File: config.mk
export PLATFORM = ihp-sg13g2
export DESIGN_NAME = uart_tx_arbiter_flat
export DESIGN_NICKNAME = d
export VERILOG_FILES = /design/src/rtl/uart_tx_arbiter_if.sv /design/src/rtl/uart_tx_arbiter.sv /design/src/flat_wrapper.sv
export SDC_FILE = /design/constraint.sdc
export NUM_CORES = 1
export LEC_CHECK = 0
export ABC_AREA = 1
export BUFFER_PORTS_ARGS = -buffer_cell sg13g2_buf_2
export CAP_MARGIN = 20
export CELL_PAD_IN_SITES_DETAIL_PLACEMENT = 2
export CELL_PAD_IN_SITES_GLOBAL_PLACEMENT = 2
export CORE_ASPECT_RATIO = 2
export CORE_UTILIZATION = 25
export CTS_CLUSTER_SIZE = 7
export DETAILED_ROUTE_END_ITERATION = 12
export GPL_TIMING_DRIVEN = 0
export PLACE_DENSITY = 0.82
export SLEW_MARGIN = 15
export SYNTH_ARGS = -nofsm -noshare
export SYNTH_HDL_FRONTEND = slang
export SYNTH_SLANG_ARGS = --single-unit
File: constraint.sdc
create_clock -name clk -period 2.1 [get_ports clk]
set_clock_uncertainty 0.05 [all_clocks]
set_input_delay 0.21 -clock clk [delete_from_list [all_inputs] [get_ports clk]]
set_output_delay 0.21 -clock clk [all_outputs]
set_load 0.005 [all_outputs]
File: src/rtl/uart_tx_arbiter_if.sv
//------------------------------------------------------------------------------
// uart_tx_arbiter_if : requester/FIFO-side bundle for uart_tx_arbiter.
// Optional timeout signal present when UART_ARB_TIMEOUT_EN is defined. Rev 1.0
//------------------------------------------------------------------------------
`default_nettype none

interface uart_tx_arbiter_if #(
  parameter int NREQ  = 4,
  parameter int WIDTH = 8
);
  logic [NREQ-1:0]       req_valid;
  logic [NREQ*WIDTH-1:0] req_data;
  logic [NREQ-1:0]       req_last;
  logic [NREQ-1:0]       req_ack;
  logic [NREQ-1:0]       grant;
  logic                  fifo_full;
  logic                  fifo_wr_en;
  logic [WIDTH-1:0]      fifo_wr_data;
  logic                  busy;
`ifdef UART_ARB_TIMEOUT_EN
  logic                  timeout;

  modport master (
    output req_valid, req_data, req_last, fifo_full,
    input  req_ack, grant, fifo_wr_en, fifo_wr_data, busy, timeout
  );
  modport slave (
    input  req_valid, req_data, req_last, fifo_full,
    output req_ack, grant, fifo_wr_en, fifo_wr_data, busy, timeout
  );
`else
  modport master (
    output req_valid, req_data, req_last, fifo_full,
    input  req_ack, grant, fifo_wr_en, fifo_wr_data, busy
  );
  modport slave (
    input  req_valid, req_data, req_last, fifo_full,
    output req_ack, grant, fifo_wr_en, fifo_wr_data, busy
  );
`endif
endinterface

`default_nettype wire

File: src/rtl/uart_tx_arbiter.sv
//------------------------------------------------------------------------------
// uart_tx_arbiter : round-robin burst arbiter onto one UART TX FIFO write port.
// Define UART_ARB_TIMEOUT_EN to release stalled owners after 16 idle cycles. Rev 1.0
//------------------------------------------------------------------------------
`default_nettype none

module uart_tx_arbiter #(
  parameter int NREQ      = 4,
  parameter int WIDTH     = 8,
  parameter int MAX_BURST = 16
) (
  input  wire logic           clk,
  input  wire logic           rst,
  uart_tx_arbiter_if.slave    arb_if
);

  localparam int c_IDXW = (NREQ > 1) ? $clog2(NREQ) : 1;
  localparam int c_CNTW = $clog2(MAX_BURST + 1);

  typedef enum logic [0:0] {
    ST_IDLE = 1'b0,
    ST_XFER = 1'b1
  } state_t;

  state_t              r_state,    w_state_nxt;
  logic [NREQ-1:0]     r_grant,    w_grant_nxt;
  logic [c_IDXW-1:0]   r_gidx,     w_gidx_nxt;
  logic [c_IDXW-1:0]   r_rr_ptr,   w_rr_ptr_nxt;
  logic [c_CNTW-1:0]   r_beat_cnt, w_beat_cnt_nxt;
  logic [c_CNTW-1:0]   w_beat_inc;
  logic [c_IDXW-1:0]   w_gidx_inc;
  logic [c_IDXW-1:0]   w_sel_idx;
  logic                w_sel_found;
  logic                w_accept;
  logic                w_release;
`ifdef UART_ARB_TIMEOUT_EN
  logic [4:0]          r_stall_cnt, w_stall_nxt;
  logic                r_timeout,   w_timeout_nxt;
  logic                w_stall_hit;
`endif

  // Scan downward so the candidate closest to r_rr_ptr is the last one written.
  always_comb begin
    int j;
    j           = 0;
    w_sel_idx   = '0;
    w_sel_found = 1'b0;
    for (int k = NREQ - 1; k >= 0; k--) begin
      j = int'(r_rr_ptr) + k;
      if (j >= NREQ) j = j - NREQ;
      if (arb_if.req_valid[c_IDXW'(j)]) begin
        w_sel_idx   = c_IDXW'(j);
        w_sel_found = 1'b1;
      end
    end
  end

  assign w_gidx_inc = (r_gidx == c_IDXW'(NREQ - 1)) ? '0 : r_gidx + c_IDXW'(1);
  assign w_beat_inc = r_beat_cnt + c_CNTW'(1);
  assign w_accept   = (r_state == ST_XFER) && arb_if.req_valid[r_gidx] && !arb_if.fifo_full;
  assign w_release  = w_accept &&
                      (arb_if.req_last[r_gidx] || (w_beat_inc == c_CNTW'(MAX_BURST)));

  always_comb begin
    w_state_nxt    = r_state;
    w_grant_nxt    = r_grant;
    w_gidx_nxt     = r_gidx;
    w_rr_ptr_nxt   = r_rr_ptr;
    w_beat_cnt_nxt = r_beat_cnt;
`ifdef UART_ARB_TIMEOUT_EN
    w_stall_nxt    = r_stall_cnt;
    w_timeout_nxt  = 1'b0;
    w_stall_hit    = 1'b0;
`endif
    case (r_state)
      ST_IDLE: begin
        w_grant_nxt = '0;
        if (w_sel_found) begin
          w_state_nxt    = ST_XFER;
          w_grant_nxt    = NREQ'(1) << w_sel_idx;
          w_gidx_nxt     = w_sel_idx;
          w_beat_cnt_nxt = '0;
`ifdef UART_ARB_TIMEOUT_EN
          w_stall_nxt    = '0;
`endif
        end
      end
      ST_XFER: begin
        if (w_accept) w_beat_cnt_nxt = w_beat_inc;
`ifdef UART_ARB_TIMEOUT_EN
        // Only an absent requester ages the grant; FIFO back-pressure does not.
        if (!arb_if.req_valid[r_gidx]) begin
          w_stall_nxt = r_stall_cnt + 5'd1;
          w_stall_hit = (r_stall_cnt == 5'd15);
        end else begin
          w_stall_nxt = '0;
        end
        if (w_stall_hit) begin
          w_state_nxt    = ST_IDLE;
          w_grant_nxt    = '0;
          w_rr_ptr_nxt   = w_gidx_inc;
          w_beat_cnt_nxt = '0;
          w_stall_nxt    = '0;
          w_timeout_nxt  = 1'b1;
        end
`endif
        if (w_release) begin
          w_state_nxt    = ST_IDLE;
          w_grant_nxt    = '0;
          w_rr_ptr_nxt   = w_gidx_inc;
          w_beat_cnt_nxt = '0;
        end
      end
      default: begin
        w_state_nxt = ST_IDLE;
        w_grant_nxt = '0;
      end
    endcase
  end

  always_ff @(posedge clk or posedge rst) begin
    if (rst) begin
      r_state    <= ST_IDLE;
      r_grant    <= '0;
      r_gidx     <= '0;
      r_rr_ptr   <= '0;
      r_beat_cnt <= '0;
    end else begin
      r_state    <= w_state_nxt;
      r_grant    <= w_grant_nxt;
      r_gidx     <= w_gidx_nxt;
      r_rr_ptr   <= w_rr_ptr_nxt;
      r_beat_cnt <= w_beat_cnt_nxt;
    end
  end

`ifdef UART_ARB_TIMEOUT_EN
  always_ff @(posedge clk or posedge rst) begin
    if (rst) begin
      r_stall_cnt <= '0;
      r_timeout   <= 1'b0;
    end else begin
      r_stall_cnt <= w_stall_nxt;
      r_timeout   <= w_timeout_nxt;
    end
  end

  assign arb_if.timeout = r_timeout;
`endif

  assign arb_if.req_ack      = w_accept ? r_grant : '0;
  assign arb_if.fifo_wr_en   = w_accept;
  assign arb_if.fifo_wr_data = w_accept ? arb_if.req_data[r_gidx*WIDTH +: WIDTH] : '0;
  assign arb_if.grant        = r_grant;
  assign arb_if.busy         = (r_state != ST_IDLE);

endmodule

`default_nettype wire

File: src/flat_wrapper.sv
// flat-port wrapper written by rule: the top's interface ports become plain ports
module uart_tx_arbiter_flat 
#(
  parameter int NREQ      = 4,
  parameter int WIDTH     = 8,
  parameter int MAX_BURST = 16
)
  (clk, rst, arb_if_req_valid, arb_if_req_data, arb_if_req_last, arb_if_fifo_full, arb_if_req_ack, arb_if_grant, arb_if_fifo_wr_en, arb_if_fifo_wr_data, arb_if_busy);
  uart_tx_arbiter_if #(.NREQ(NREQ), .WIDTH(WIDTH)) arb_if_i ();
  input  wire logic clk;
  input  wire logic rst;
  input wire logic [$bits(arb_if_i.req_valid)-1:0] arb_if_req_valid;
  input wire logic [$bits(arb_if_i.req_data)-1:0] arb_if_req_data;
  input wire logic [$bits(arb_if_i.req_last)-1:0] arb_if_req_last;
  input wire logic [$bits(arb_if_i.fifo_full)-1:0] arb_if_fifo_full;
  output wire logic [$bits(arb_if_i.req_ack)-1:0] arb_if_req_ack;
  output wire logic [$bits(arb_if_i.grant)-1:0] arb_if_grant;
  output wire logic [$bits(arb_if_i.fifo_wr_en)-1:0] arb_if_fifo_wr_en;
  output wire logic [$bits(arb_if_i.fifo_wr_data)-1:0] arb_if_fifo_wr_data;
  output wire logic [$bits(arb_if_i.busy)-1:0] arb_if_busy;
  assign arb_if_i.req_valid = arb_if_req_valid;
  assign arb_if_i.req_data = arb_if_req_data;
  assign arb_if_i.req_last = arb_if_req_last;
  assign arb_if_i.fifo_full = arb_if_fifo_full;
  assign arb_if_req_ack = arb_if_i.req_ack;
  assign arb_if_grant = arb_if_i.grant;
  assign arb_if_fifo_wr_en = arb_if_i.fifo_wr_en;
  assign arb_if_fifo_wr_data = arb_if_i.fifo_wr_data;
  assign arb_if_busy = arb_if_i.busy;
  uart_tx_arbiter #(.NREQ(NREQ), .WIDTH(WIDTH), .MAX_BURST(MAX_BURST)) u_core (.clk(clk), .rst(rst), .arb_if(arb_if_i));
endmodule
# Yosys cells after proc, flatten, opt, wreduce, memory -nomap -nowiden
# Index checks and enable logic that the tools add are counted.
[totals] regBits=14 input_bits=43 wordCells=80
[op_classes] n_addsub=9 magnitude_cmp=9 eq_ne=5 shift=2 mux=41 n_bitwise=1 n_reduce_logical=8
[op_table] op="32-bit by 6-bit indexed part select with 8-bit output" count=1
[op_table] op="2-bit 2-to-1 mux" count=9
[op_table] op="2-bit by 4-bit less-than comparator with 1-bit output, second input constant" count=4
[op_table] op="1-bit 2-to-1 mux" count=16
[op_table] op="5-bit 2-to-1 mux" count=3
[op_table] op="1-bit binary-select mux with 2-bit select" count=6
[op_table] op="4-bit 2-to-1 mux" count=3
[op_table] op="5-bit case mux with 2 select lines" count=1
[op_table] op="3-bit greater-or-equal comparator, second input constant" count=3
[op_table] op="8-bit 2-to-1 mux" count=1
[op_table] op="4-bit case mux with 2 select lines" count=1
[op_table] op="2-bit by 1-bit subtractor with 2-bit output, second input constant" count=4
[op_table] op="2-bit by 2-bit adder with 3-bit output, second input constant" count=2
[op_table] op="2-bit AND reduction" count=3
[op_table] op="5-bit by 1-bit adder with 5-bit output, second input constant" count=1
[op_table] op="5-bit == test, second input constant" count=1
[op_table] op="1-bit by 2-bit << shifter with 4-bit output, first input constant" count=1
[op_table] op="2-bit by 1-bit adder with 3-bit output, second input constant" count=1
[op_table] op="2-bit by 3-bit greater-or-equal comparator with 1-bit output, second input constant" count=1
[op_table] op="1-bit logical AND" count=3
[op_table] op="2-bit by 3-bit less-than comparator with 1-bit output, second input constant" count=1
[op_table] op="3-bit != test, second input constant" count=1
[op_table] op="2-bit by 1-bit adder with 2-bit output, second input constant" count=1
[op_table] op="2-bit == test, second input constant" count=1
[op_table] op="6 further kinds" count=6

# Logic depth before layout (Yosys ltp)
# Gate-level depths: netlist of the first run.
[logic_depth] word_depth=13 ltp_mapped=11 depth_no_buf=11

# Worst setup path before layout of the first run
# No wires, ideal clock.
[synth_timing] path_type="register -> output" start="register u_core.r_gidx[1]" end="output port arb_if_fifo_wr_data[0]" arrival_ns=0.791 required_ns=1.840 setup_slack_ns=1.049 path_stages_with_launch=9 n_path_buf=2 path_cell_list="dfrbpq_1 inv_4 buf_8 nand2_2 nand3_1 nor2b_2 inv_2 buf_2 a21oi_1"
[synth_via] elab_chain_cells=5 word_cells_on_any_way=6 cone_classes="1 x shift; 3 x mux; 2 x reduce/logical"
[synth_lines] item="from (decl)" line_no="uart_tx_arbiter.sv:27" rtl="logic [c_IDXW-1:0] r_gidx, w_gidx_nxt;"
[synth_lines] item="from (signal assigned)" line_no="uart_tx_arbiter.sv:131" rtl="r_gidx <= w_gidx_nxt;"
[synth_lines] item="1-bit binary-select mux with 2-bit select" line_no="uart_tx_arbiter.sv:60" rtl="assign w_accept = (r_state == ST_XFER) && arb_if.req_valid[r_gidx] && !arb_if.fifo_full;"
[synth_lines] item="1-bit 2-to-1 mux (not written as such)" line_no="uart_tx_arbiter.sv:60"
[synth_lines] item="1-bit logical AND (2 in a row)" line_no="uart_tx_arbiter.sv:60"
[synth_lines] item="net arb_if_fifo_wr_en" line_no="flat_wrapper.sv:18" rtl="output wire logic [$bits(arb_if_i.fifo_wr_en)-1:0] arb_if_fifo_wr_en;"
[synth_lines] item="8-bit 2-to-1 mux" line_no="uart_tx_arbiter.sv:153" rtl="assign arb_if.fifo_wr_data = w_accept ? arb_if.req_data[r_gidx*WIDTH +: WIDTH] : '0;"
[synth_lines] item="to (decl)" line_no="flat_wrapper.sv:19" rtl="output wire logic [$bits(arb_if_i.fifo_wr_data)-1:0] arb_if_fifo_wr_data;"
# The timed path passes the listed nets, and every way through them passes these cells. The select of a mux whose other input is x is not followed.

# Worst setup path after layout of the first run
[layout_timing] start="register u_core.r_gidx[1]" end="output port arb_if_fifo_wr_data[3]"
[layout_via] elab_chain_cells=5 word_cells_on_any_way=6 cone_classes="1 x shift; 3 x mux; 2 x reduce/logical"
[layout_lines] item="branches (longest 4 deep; another with 32-bit by 6-bit indexed part select with 8-bit output)"
[layout_lines] item="8-bit 2-to-1 mux (*)" line_no="uart_tx_arbiter.sv:153"
# Every way passes the cells marked *. The select of a mux whose other input is x is not followed.

==> results of run 1 <==
## layout make-up
type                       instances  area (um2)
buffer                             7        85.3
clock buffer                       3        43.5
fill                             713        6000
inverter                          25         149
multi-input combinational        164        1430
sequential                        14         686
timing repair buffer              71         624
## worst reg2reg max path: cells and delay by family (launching register included)
kind | cells | stage delay, ns
DFF | 1 | 0.24
and+or+nand+nor | 4 | 0.42
AOI/OAI and AO/OA | 2 | 0.17
buffers and inverters | 4 | 0.46
## layout by cell type (no fill, tap or decap), types with 2 or more instances in the layout
| cell type | instances |
|---|---|
| nand2_1 | 52 |
| buf_2 | 61 |
| nand2b_1 | 17 |
| a21oi_1 | 23 |
| buf_8 | 2 |
| inv_1 | 20 |
| nor2b_1 | 8 |
| nor2_1 | 14 |
| xnor2_1 | 4 |
| nand2_2 | 6 |
| buf_4 | 3 |
| buf_1 | 15 |
| inv_2 | 4 |
| nand3_1 | 16 |
| dfrbpq_1 | 14 |
| o21ai_1 | 14 |
| nor2_2 | 4 |
## worst max-delay path by stage
stage                           from                     end  slack [ns]  cells past startpoint
floorplan           u_core.r_gidx[1]  arb_if_fifo_wr_data[0]        1.05                      8
global placement    u_core.r_gidx[0]  arb_if_fifo_wr_data[2]        0.79                      8
detailed placement  u_core.r_gidx[1]  arb_if_fifo_wr_data[3]        0.41                     11
CTS                 u_core.r_gidx[1]  arb_if_fifo_wr_data[3]        0.20                     11
global route        u_core.r_gidx[1]  arb_if_fifo_wr_data[2]        0.08                     11
finish              u_core.r_gidx[1]  arb_if_fifo_wr_data[3]        0.26                     11
## registers in the layout, indices dropped and copies added (netlist names)
| register | count |
|---|---|
| u_core.arb_if.grant | 4 |
| u_core.r_gidx | 2 |
| u_core.r_beat_cnt | 5 |
| u_core.r_rr_ptr | 2 |
| u_core.arb_if.busy | 1 |
## power by group through the flow
stage | Clock (uW) | Sequential, uW | Combinational, uW
final | 107 | 574 | 945
after global routing | 123 | 587 | 1090
after CTS | 111 | 575 | 968
after detailed placement | 0 | 579 | 959
after global placement | 0 | 576 | 887
after floorplan | 0 | 560 | 632
## routing by layer
layer	wire length, um	GRT usage	share of wire
Metal3	2540	0.0692	0.34
Metal2	4710	0.179	0.64
Metal4	129	0.00139	0.017
Metal5	0	0	0
## logic make-up after synthesis
group,synth area share
simple gates,0.429
buf+inv,0.0995
xor+xnor,0.0308
flops,0.291
compound gates,0.149
## metrics by stage
step | hold WS (ns) | setup WS, ns | area, um2 | cells | utilization
floorplan | 0.218 | 1.05 | 2350 | 210 | -
global placement | 0.229 | 0.790 | 2900 | 270 | 0.321
detailed placement | 0.236 | 0.405 | 2980 | 281 | 0.330
CTS | 0.253 | 0.202 | 3020 | 284 | 0.335
global route | 0.269 | 0.0827 | 3020 | 284 | 0.335
finish | 0.255 | 0.256 | 3020 | 284 | 0.335
==> key figures, run 1 <==
Status
  • Outcome: completed

STA
  • Max-fanout violation count: 0
  • Slew margin rel.: 0.908
  • RSZ-0062 raised after global routing: false
  • Max Freq: 0.542 GHz
  • Post-route setup TNS: 0 ns
  • Worst-Margin Slew: 0.232 ns
  • Tmin final: 1.84 ns
  • Endpoints failing setup: 0
  • Slew Limit Fails: 0
  • Final hold violation count: 0
  • Period utilisation layout: 0.878

Pwr
  • Peak supply drop: 5160 uV
  • Comb power frac: 0.581
  • Clk pwr share: 0.066
  • PwrDens: 538 nW/um2
  • Sw Pwr: 689 uW
  • Total Power: 1630 uW
  • P_leak: 0.373 uW
  • Switching share of power: 0.424
  • Reg power frac: 0.353
  • Int Power: 937 uW

Synthesis
  • Ranking of synthesized cells by area: dfrbpq_1, nand2_1, a21oi_1
  • Main synth FF type: dfrbpq_1
  • Synth top cells by count: nand2_1, a21oi_1, inv_1
  • Synth Net Count: 253
  • Cells after Synth: 210
  • Yosys cell types: 23
  • Seq/Total Area, Yosys: 0.291
  • Synth Warn #: 1
  • Synth area leader: dfrbpq_1
  • Most common cell in the synthesized netlist: nand2_1
  • Syn Std Cell Area: 2350 um2
  • Mean Syn Cell Area: 11.2 um2
  • Flops & latches, synth: 14
  • Synth top area share: 0.291

Floorplan
  • Die Y: 172 um
  • Std-Cell Rows: 35
  • Tap Count: 0
  • Initial core utilization: 0.261
  • IO Count: 61
  • CORE AREA: 9020 um2
  • Die W: 104 um
  • Die area: 17800 um2

Flow run
  • Max Cap Viol: 0

Clocking
  • Clock transition at path regs: 0.05 ns
  • TritonCTS Buffers: 3
  • Post-CTS Setup Inserts: 0
  • Clock Sinks: 14
  • Post-CTS Resized: 0
  • Clock Latency Late Sink: 0.17 ns
  • # H-tree levels: 1
  • TritonCTS clock tree: done
  • CTS Root Cell: buf_4
  • Hold Buf Count CTS: 0
  • Max clock buf depth: 2

Min path
  • Hold Crit Start: u_core.r_beat_cnt[4]
  • Hold Path End: u_core.r_beat_cnt[4]
  • Hold Crit Depth: 2
  • Hold/Removal Path Class: register to register

Routing
  • Total routed wirelength: 7370 um
  • Final ANT Viol Nets: 0
  • Vias: 1505
  • DRC violations left: 0
  • Vias per cell: 5.30
  • First DRT Iteration DRCs: 69
  • DR pass1 iterations: 4
  • Wire per inst: 26.0 um

Worst setup path
  • Crit-path cells: inv_4 -> buf_8 -> buf_1 -> nand2_2 -> nand3_1 -> nor2b_2 -> inv_2 -> buf_2 -> buf_1 -> a21oi_1 -> buf_2
  • Critical path class: register to output port
  • CP required: 1.84 ns
  • Worst path slowest cell: dfrbpq_1
  • Crit path arrival time: 1.58 ns
  • Worst Path Max Fanout: 8
  • Origin of the critical flop-to-flop path: u_core.r_gidx[1]
  • CP bufs+invs: 7
  • Reg2reg setup slack: 0.63 ns
  • Crit. End Element: output port
  • CP delay by family, top: buffers and inverters
  • Worst reg2reg path depth: 10
  • CP Launch Type: register
  • FF-to-FF End: u_core.r_beat_cnt[3]
  • CP peak stage delay: 0.24 ns

Global route
  • Initial antenna violation count: 0
  • First-pass GRT wire length: 11200 um
  • GRT overflow: 0
  • Largest net degree at the start of global routing: 9
  • GRT Total Usage: 0.0583
  • Vias in the first global route: 1616

Cells and area
  • Number of diodes: 0
  • Ratio of cells with drive above 1 in the final layout: 0.296
  • Nets@finish: 329
  • Area grow syn2layout: 28.4%

Place
  • Placer Congestion: 0.477
  • Port Buffer Count: 60
  • Placed wire-length estimate: 6350 um
(Power assumes the default switching activity.)
==> inputs of run 2 (changes only) <==
RECOVER_POWER = 100   (was unset)
==> key figures, run 2 (synthesized netlist as in run 1, its figures left out) <==
Place
  • Port Buffer Count: 60
  • Placer Congestion: 0.477
  • Dpl cells: 281
  • Worst slack, placed: 0.405 ns
  • Placed wire-length estimate: 6350 um

STA
  • Setup ws final: 0.215 ns
  • Final hold violation count: 0
  • Period utilisation layout: 0.898
  • Worst-Margin Slew: 0.234 ns
  • RSZ-0062 raised after global routing: false
  • Tmin final: 1.88 ns
  • Slew Limit Fails: 0
  • Slew margin rel.: 0.907
  • Max Freq: 0.531 GHz
  • Post-route setup TNS: 0 ns
  • Max-fanout violation count: 0
  • WHS: 0.254 ns
  • Endpoints failing setup: 0

Worst setup path
  • Crit-path cells: inv_4 -> buf_8 -> buf_1 -> nand2_2 -> nand3_1 -> nor2b_2 -> inv_1 -> buf_2 -> buf_1 -> a21oi_1 -> buf_1
  • CP delay by family, top: buffers and inverters
  • Reg2reg setup slack: 0.57 ns
  • CP bufs+invs: 7
  • CP required: 1.84 ns
  • Crit path arrival time: 1.62 ns
  • CP Launch Type: register
  • Worst reg2reg path depth: 10
  • CP dominant cell by count: buf_1
  • Crit. End Element: output port
  • CP peak stage delay: 0.24 ns
  • Worst path slowest cell: dfrbpq_1
  • CP Depth: 11
  • Worst Path Max Fanout: 8
  • Critical path class: register to output port

Cells and area
  • Number of diodes: 0
  • Ratio of cells with drive above 1 in the final layout: 0.222
  • Layout Utilization: 0.328
  • Most flop-heavy register: u_core.r_beat_cnt
  • Fillers: 724
  • Area grow syn2layout: 25.5%
  • Most common library cell in the layout ignoring fill and taps: nand2_1
  • Final Non-Filler Cells: 284
  • Number of flip-flops in the largest register: 5
  • Commonest non-fill, non-tap cells in the layout: nand2_1, buf_2, buf_1
  • Nets@finish: 329

Global route
  • First-pass GRT wire length: 11200 um
  • Initial antenna violation count: 0
  • GRT Total Usage: 0.0583
  • GRT overflow: 0
  • Vias in the first global route: 1616
  • Largest net degree at the start of global routing: 9

Pwr
  • P_leak: 0.373 uW
  • Reg power frac: 0.364
  • PwrDens: 532 nW/um2
  • Comb power frac: 0.568
  • Switching share of power: 0.428
  • Peak supply drop: 5150 uV
  • Clk pwr share: 0.068
  • Int Power: 898 uW
  • Sw Pwr: 673 uW

Floorplan
  • Die W: 104 um
  • Tap Count: 0
  • Initial core utilization: 0.261
  • IO Count: 61
  • CORE AREA: 9020 um2
  • Std-Cell Rows: 35
  • Die Y: 172 um
  • Die area: 17800 um2

Routing
  • DR pass1 iterations: 4
  • First DRT Iteration DRCs: 87
  • DRC violations left: 0
  • Vias per cell: 5.30
  • Final ANT Viol Nets: 0
  • Wire per inst: 26.0 um
  • Total routed wirelength: 7380 um
  • Vias: 1505

Clocking
  • Clock Latency Late Sink: 0.17 ns
  • Post-CTS Resized: 0
  • # H-tree levels: 1
  • Hold Buf Count CTS: 0
  • Clock Sinks: 14
  • TritonCTS Buffers: 3
  • TritonCTS clock tree: done
  • CTS Root Cell: buf_4
  • Clock transition at path regs: 0.05 ns
  • Max clock buf depth: 2
  • Post-CTS Setup Inserts: 0

Min path
  • Hold/Removal Path Class: register to register
  • Hold Crit Depth: 2

Status
  • Outcome: completed

Flow run
  • Max Cap Viol: 0
==> run 2: cell count changes in the layout (fill, tap and decap cells not counted), moves of 2 or more <==
cell / before / now
buf_1: 15 / 27
inv_1: 20 / 22
nand2_1: 52 / 54
buf_2: 61 / 50
nor2_1: 14 / 18
nand2_2: 6 / 4
inv_2: 4 / 2
nor2_2: 4 / 0
==> run 2: metrics by stage <==
stage	power (uW)	area, um2
after floorplan	1190	2350
after global placement	1460	2900
after detailed placement	1540	2980
after global routing	1750	2950
final	1570	2950
after CTS	1650	3020
==> run 2: final cells by class <==
| class | instances | area (um2) | share of cell area |
|---|---|---|---|
| Buffer | 7 | 68.9 | 0.0233 |
| Inverter | 25 | 145 | 0.0491 |
| Clock buffer | 3 | 43.5 | 0.0147 |
| Sequential cell | 14 | 686 | 0.232 |
| Multi-Input combinational cell | 164 | 1410 | 0.476 |
| Timing Repair Buffer | 71 | 604 | 0.205 |
==> run 2: final timing paths <==
kind,startpoint,to
setup / recovery,u_core.r_gidx[1],arb_if_fifo_wr_data[0]
hold / removal,u_core.r_beat_cnt[4],u_core.r_beat_cnt[4]
setup reg to reg,u_core.r_gidx[1],u_core.r_beat_cnt[3]
hold reg to reg,u_core.r_beat_cnt[4],u_core.r_beat_cnt[4]
max in group asynchronous,rst,u_core.r_gidx[0]
min in group asynchronous,rst,u_core.r_beat_cnt[4]
==> run 2: per-layer routing <==
metal | GRT usage | vias up | wire [um]
Metal3 | 0.0692 | 19 | 2550
Metal4 | 0.00139 | 0 | 149
Metal2 | 0.179 | 662 | 4680
Metal5 | 0 | - | 0
Metal1 | - | 824 | -
==> run 2: worst min-delay path, stage by stage, from the launching register on <==
cell and delay (ns):
dfrbpq_1 0.18, inv_1 0.05, nor3_2 0.04
==> run 2: power groups by stage <==
stage          combinational (uW)  clock (uW)  sequential [uW]
2_1_floorplan                 632           0              560
3_3_place_gp                  887           0              576
3_5_place_dp                  959           0              579
4_1_cts                       968         111              575
5_1_grt                      1040         123              584
6_report                      893         107              572
==> inputs of run 3 (changes only) <==
BUFFER_PORTS_ARGS = -buffer_cell sg13g2_buf_4   (was -buffer_cell sg13g2_buf_2)
CORE_MARGIN = 22   (was unset)
==> key figures, run 3 (synthesized netlist as in run 1, its figures left out) <==
Worst setup path
  • Critical path class: register to output port
  • Worst reg2reg path depth: 10
  • CP dominant cell by count: buf_1
  • CP peak stage delay: 0.25 ns
  • Crit path arrival time: 1.66 ns
  • CP bufs+invs: 7
  • CP required: 1.84 ns
  • Reg2reg setup slack: 0.58 ns
  • Worst path slowest cell: dfrbpq_1
  • Crit-path cells: inv_4 -> buf_1 -> buf_1 -> nand2_2 -> nand3_1 -> nor2b_2 -> inv_2 -> buf_2 -> buf_1 -> a21oi_1 -> buf_4
  • Origin of the critical flop-to-flop path: u_core.r_gidx[1]
  • FF-to-FF End: u_core.r_beat_cnt[3]
  • Worst Path Max Fanout: 8
  • Crit. End Element: output port
  • CP Launch Type: register
  • CP delay by family, top: buffers and inverters

Cells and area
  • Fillers: 716
  • Number of diodes: 0
  • Final design area excluding fillers: 3300 um2
  • Number of flip-flops in the largest register: 5
  • Most flop-heavy register: u_core.r_beat_cnt
  • Ratio of cells with drive above 1 in the final layout: 0.236
  • Nets@finish: 329
  • Final Non-Filler Cells: 284
  • Commonest non-fill, non-tap cells in the layout: nand2_1, buf_4, a21oi_1
  • Most common library cell in the layout ignoring fill and taps: nand2_1
  • Area grow syn2layout: 40.2%

STA
  • Period utilisation layout: 0.913
  • Slew Limit Fails: 0
  • Tmin final: 1.92 ns
  • Final hold violation count: 0
  • Endpoints failing setup: 0
  • Worst-Margin Slew: 0.236 ns
  • Post-route setup TNS: 0 ns
  • RSZ-0062 raised after global routing: false
  • Max-fanout violation count: 0
  • Slew margin rel.: 0.906
  • Max Freq: 0.521 GHz

Place
  • Post-DP Area: 3300 um2
  • Placer Congestion: 0.488
  • Placed wire-length estimate: 6890 um
  • Port Buffer Count: 60
  • Dpl cells: 281

Min path
  • Hold Crit Depth: 2
  • Hold Path End: u_core.r_beat_cnt[4]
  • Hold Crit Start: u_core.r_beat_cnt[4]
  • Hold/Removal Path Class: register to register

Clocking
  • Post-CTS Resized: 0
  • # H-tree levels: 1
  • Post-CTS Setup Inserts: 0
  • TritonCTS Buffers: 3
  • Max clock buf depth: 2
  • Clock Sinks: 14
  • Hold Buf Count CTS: 0
  • TritonCTS clock tree: done
  • Clock Latency Late Sink: 0.18 ns
  • CTS Root Cell: buf_4
  • Clock transition at path regs: 0.05 ns

Floorplan
  • Std-Cell Rows: 36
  • CORE AREA: 9280 um2
  • Die Y: 181 um
  • Die area: 20400 um2
  • Die W: 113 um
  • Tap Count: 0
  • Initial core utilization: 0.254
  • IO Count: 61

Global route
  • GRT Total Usage: 0.0535
  • Initial antenna violation count: 0
  • GRT overflow: 0
  • Vias in the first global route: 1597
  • First-pass GRT wire length: 11700 um
  • Largest net degree at the start of global routing: 9

Pwr
  • PwrDens: 492 nW/um2
  • P_leak: 0.377 uW
  • Switching share of power: 0.417
  • Comb power frac: 0.580
  • Clk pwr share: 0.069
  • Int Power: 947 uW
  • Reg power frac: 0.351
  • Peak supply drop: 4960 uV
  • Sw Pwr: 677 uW

Routing
  • Total routed wirelength: 7760 um
  • Final ANT Viol Nets: 0
  • First DRT Iteration DRCs: 99
  • DRC violations left: 0
  • Metal3 WL: 2410 um
  • Vias per cell: 5.35
  • WL Metal4: 173 um
  • Metal2 WL: 5180 um
  • Vias: 1520
  • Wire per inst: 27.3 um
  • DR pass1 iterations: 4

Status
  • Outcome: completed

Flow run
  • Max Cap Viol: 0
-- run 3: worst max-delay path by stage --
stage	slack (ns)	end	depth (start not counted)	startpoint
after CTS	0.16	arb_if_fifo_wr_data[2]	11	u_core.r_gidx[1]
after global routing	0.04	arb_if_fifo_wr_data[2]	11	u_core.r_gidx[1]
after global placement	0.76	arb_if_fifo_wr_data[6]	8	u_core.r_gidx[0]
after floorplan	1.05	arb_if_fifo_wr_data[0]	8	u_core.r_gidx[1]
after detailed placement	0.37	arb_if_fifo_wr_data[2]	11	u_core.r_gidx[1]
final	0.18	arb_if_fifo_wr_data[2]	11	u_core.r_gidx[1]
-- run 3: final cells by class --
type	count	area, um2	area share
clock buffer	3	43.5	0.0132
multi-input combinational	164	1420	0.430
inverter	25	149	0.0451
sequential	14	686	0.208
buffer	7	52.6	0.0160
timing repair buffer	71	951	0.288
-- run 3: worst register-to-register path: stages (launching register included) --
cell	delay [ns]
dfrbpq_1	0.27
inv_4	0.04
buf_1	0.10
buf_1	0.17
nand2_2	0.05
nand3_1	0.07
nor2b_2	0.13
a21oi_1	0.14
buf_1	0.21
nand3_1	0.11
o21ai_1	0.06
-- run 3: per-layer routing --
layer | GRT usage | share of wire
Metal2 | 0.170 | 0.67
Metal3 | 0.0578 | 0.31
Metal4 | 0 | 0.022
Metal5 | 0 | 0
-- run 3: power by group through the flow --
stage          logic [uW]  clock network [uW]  registers, uW
2_1_floorplan         632                   0            560
3_3_place_gp          955                   0            578
3_5_place_dp         1020                   0            582
4_1_cts              1020                 112            577
5_1_grt              1080                 121            581
6_report              942                 113            570
-- run 3: per-stage QoR --
stage | hold WS, ns | power, uW | setup WS [ns] | utilization
floorplan | 0.218 | 1190 | 1.05 | -
global placement | 0.231 | 1530 | 0.765 | 0.348
detailed placement | 0.244 | 1600 | 0.369 | 0.356
CTS | 0.260 | 1710 | 0.161 | 0.361
global route | 0.271 | 1780 | 0.0412 | 0.356
finish | 0.256 | 1620 | 0.182 | 0.356
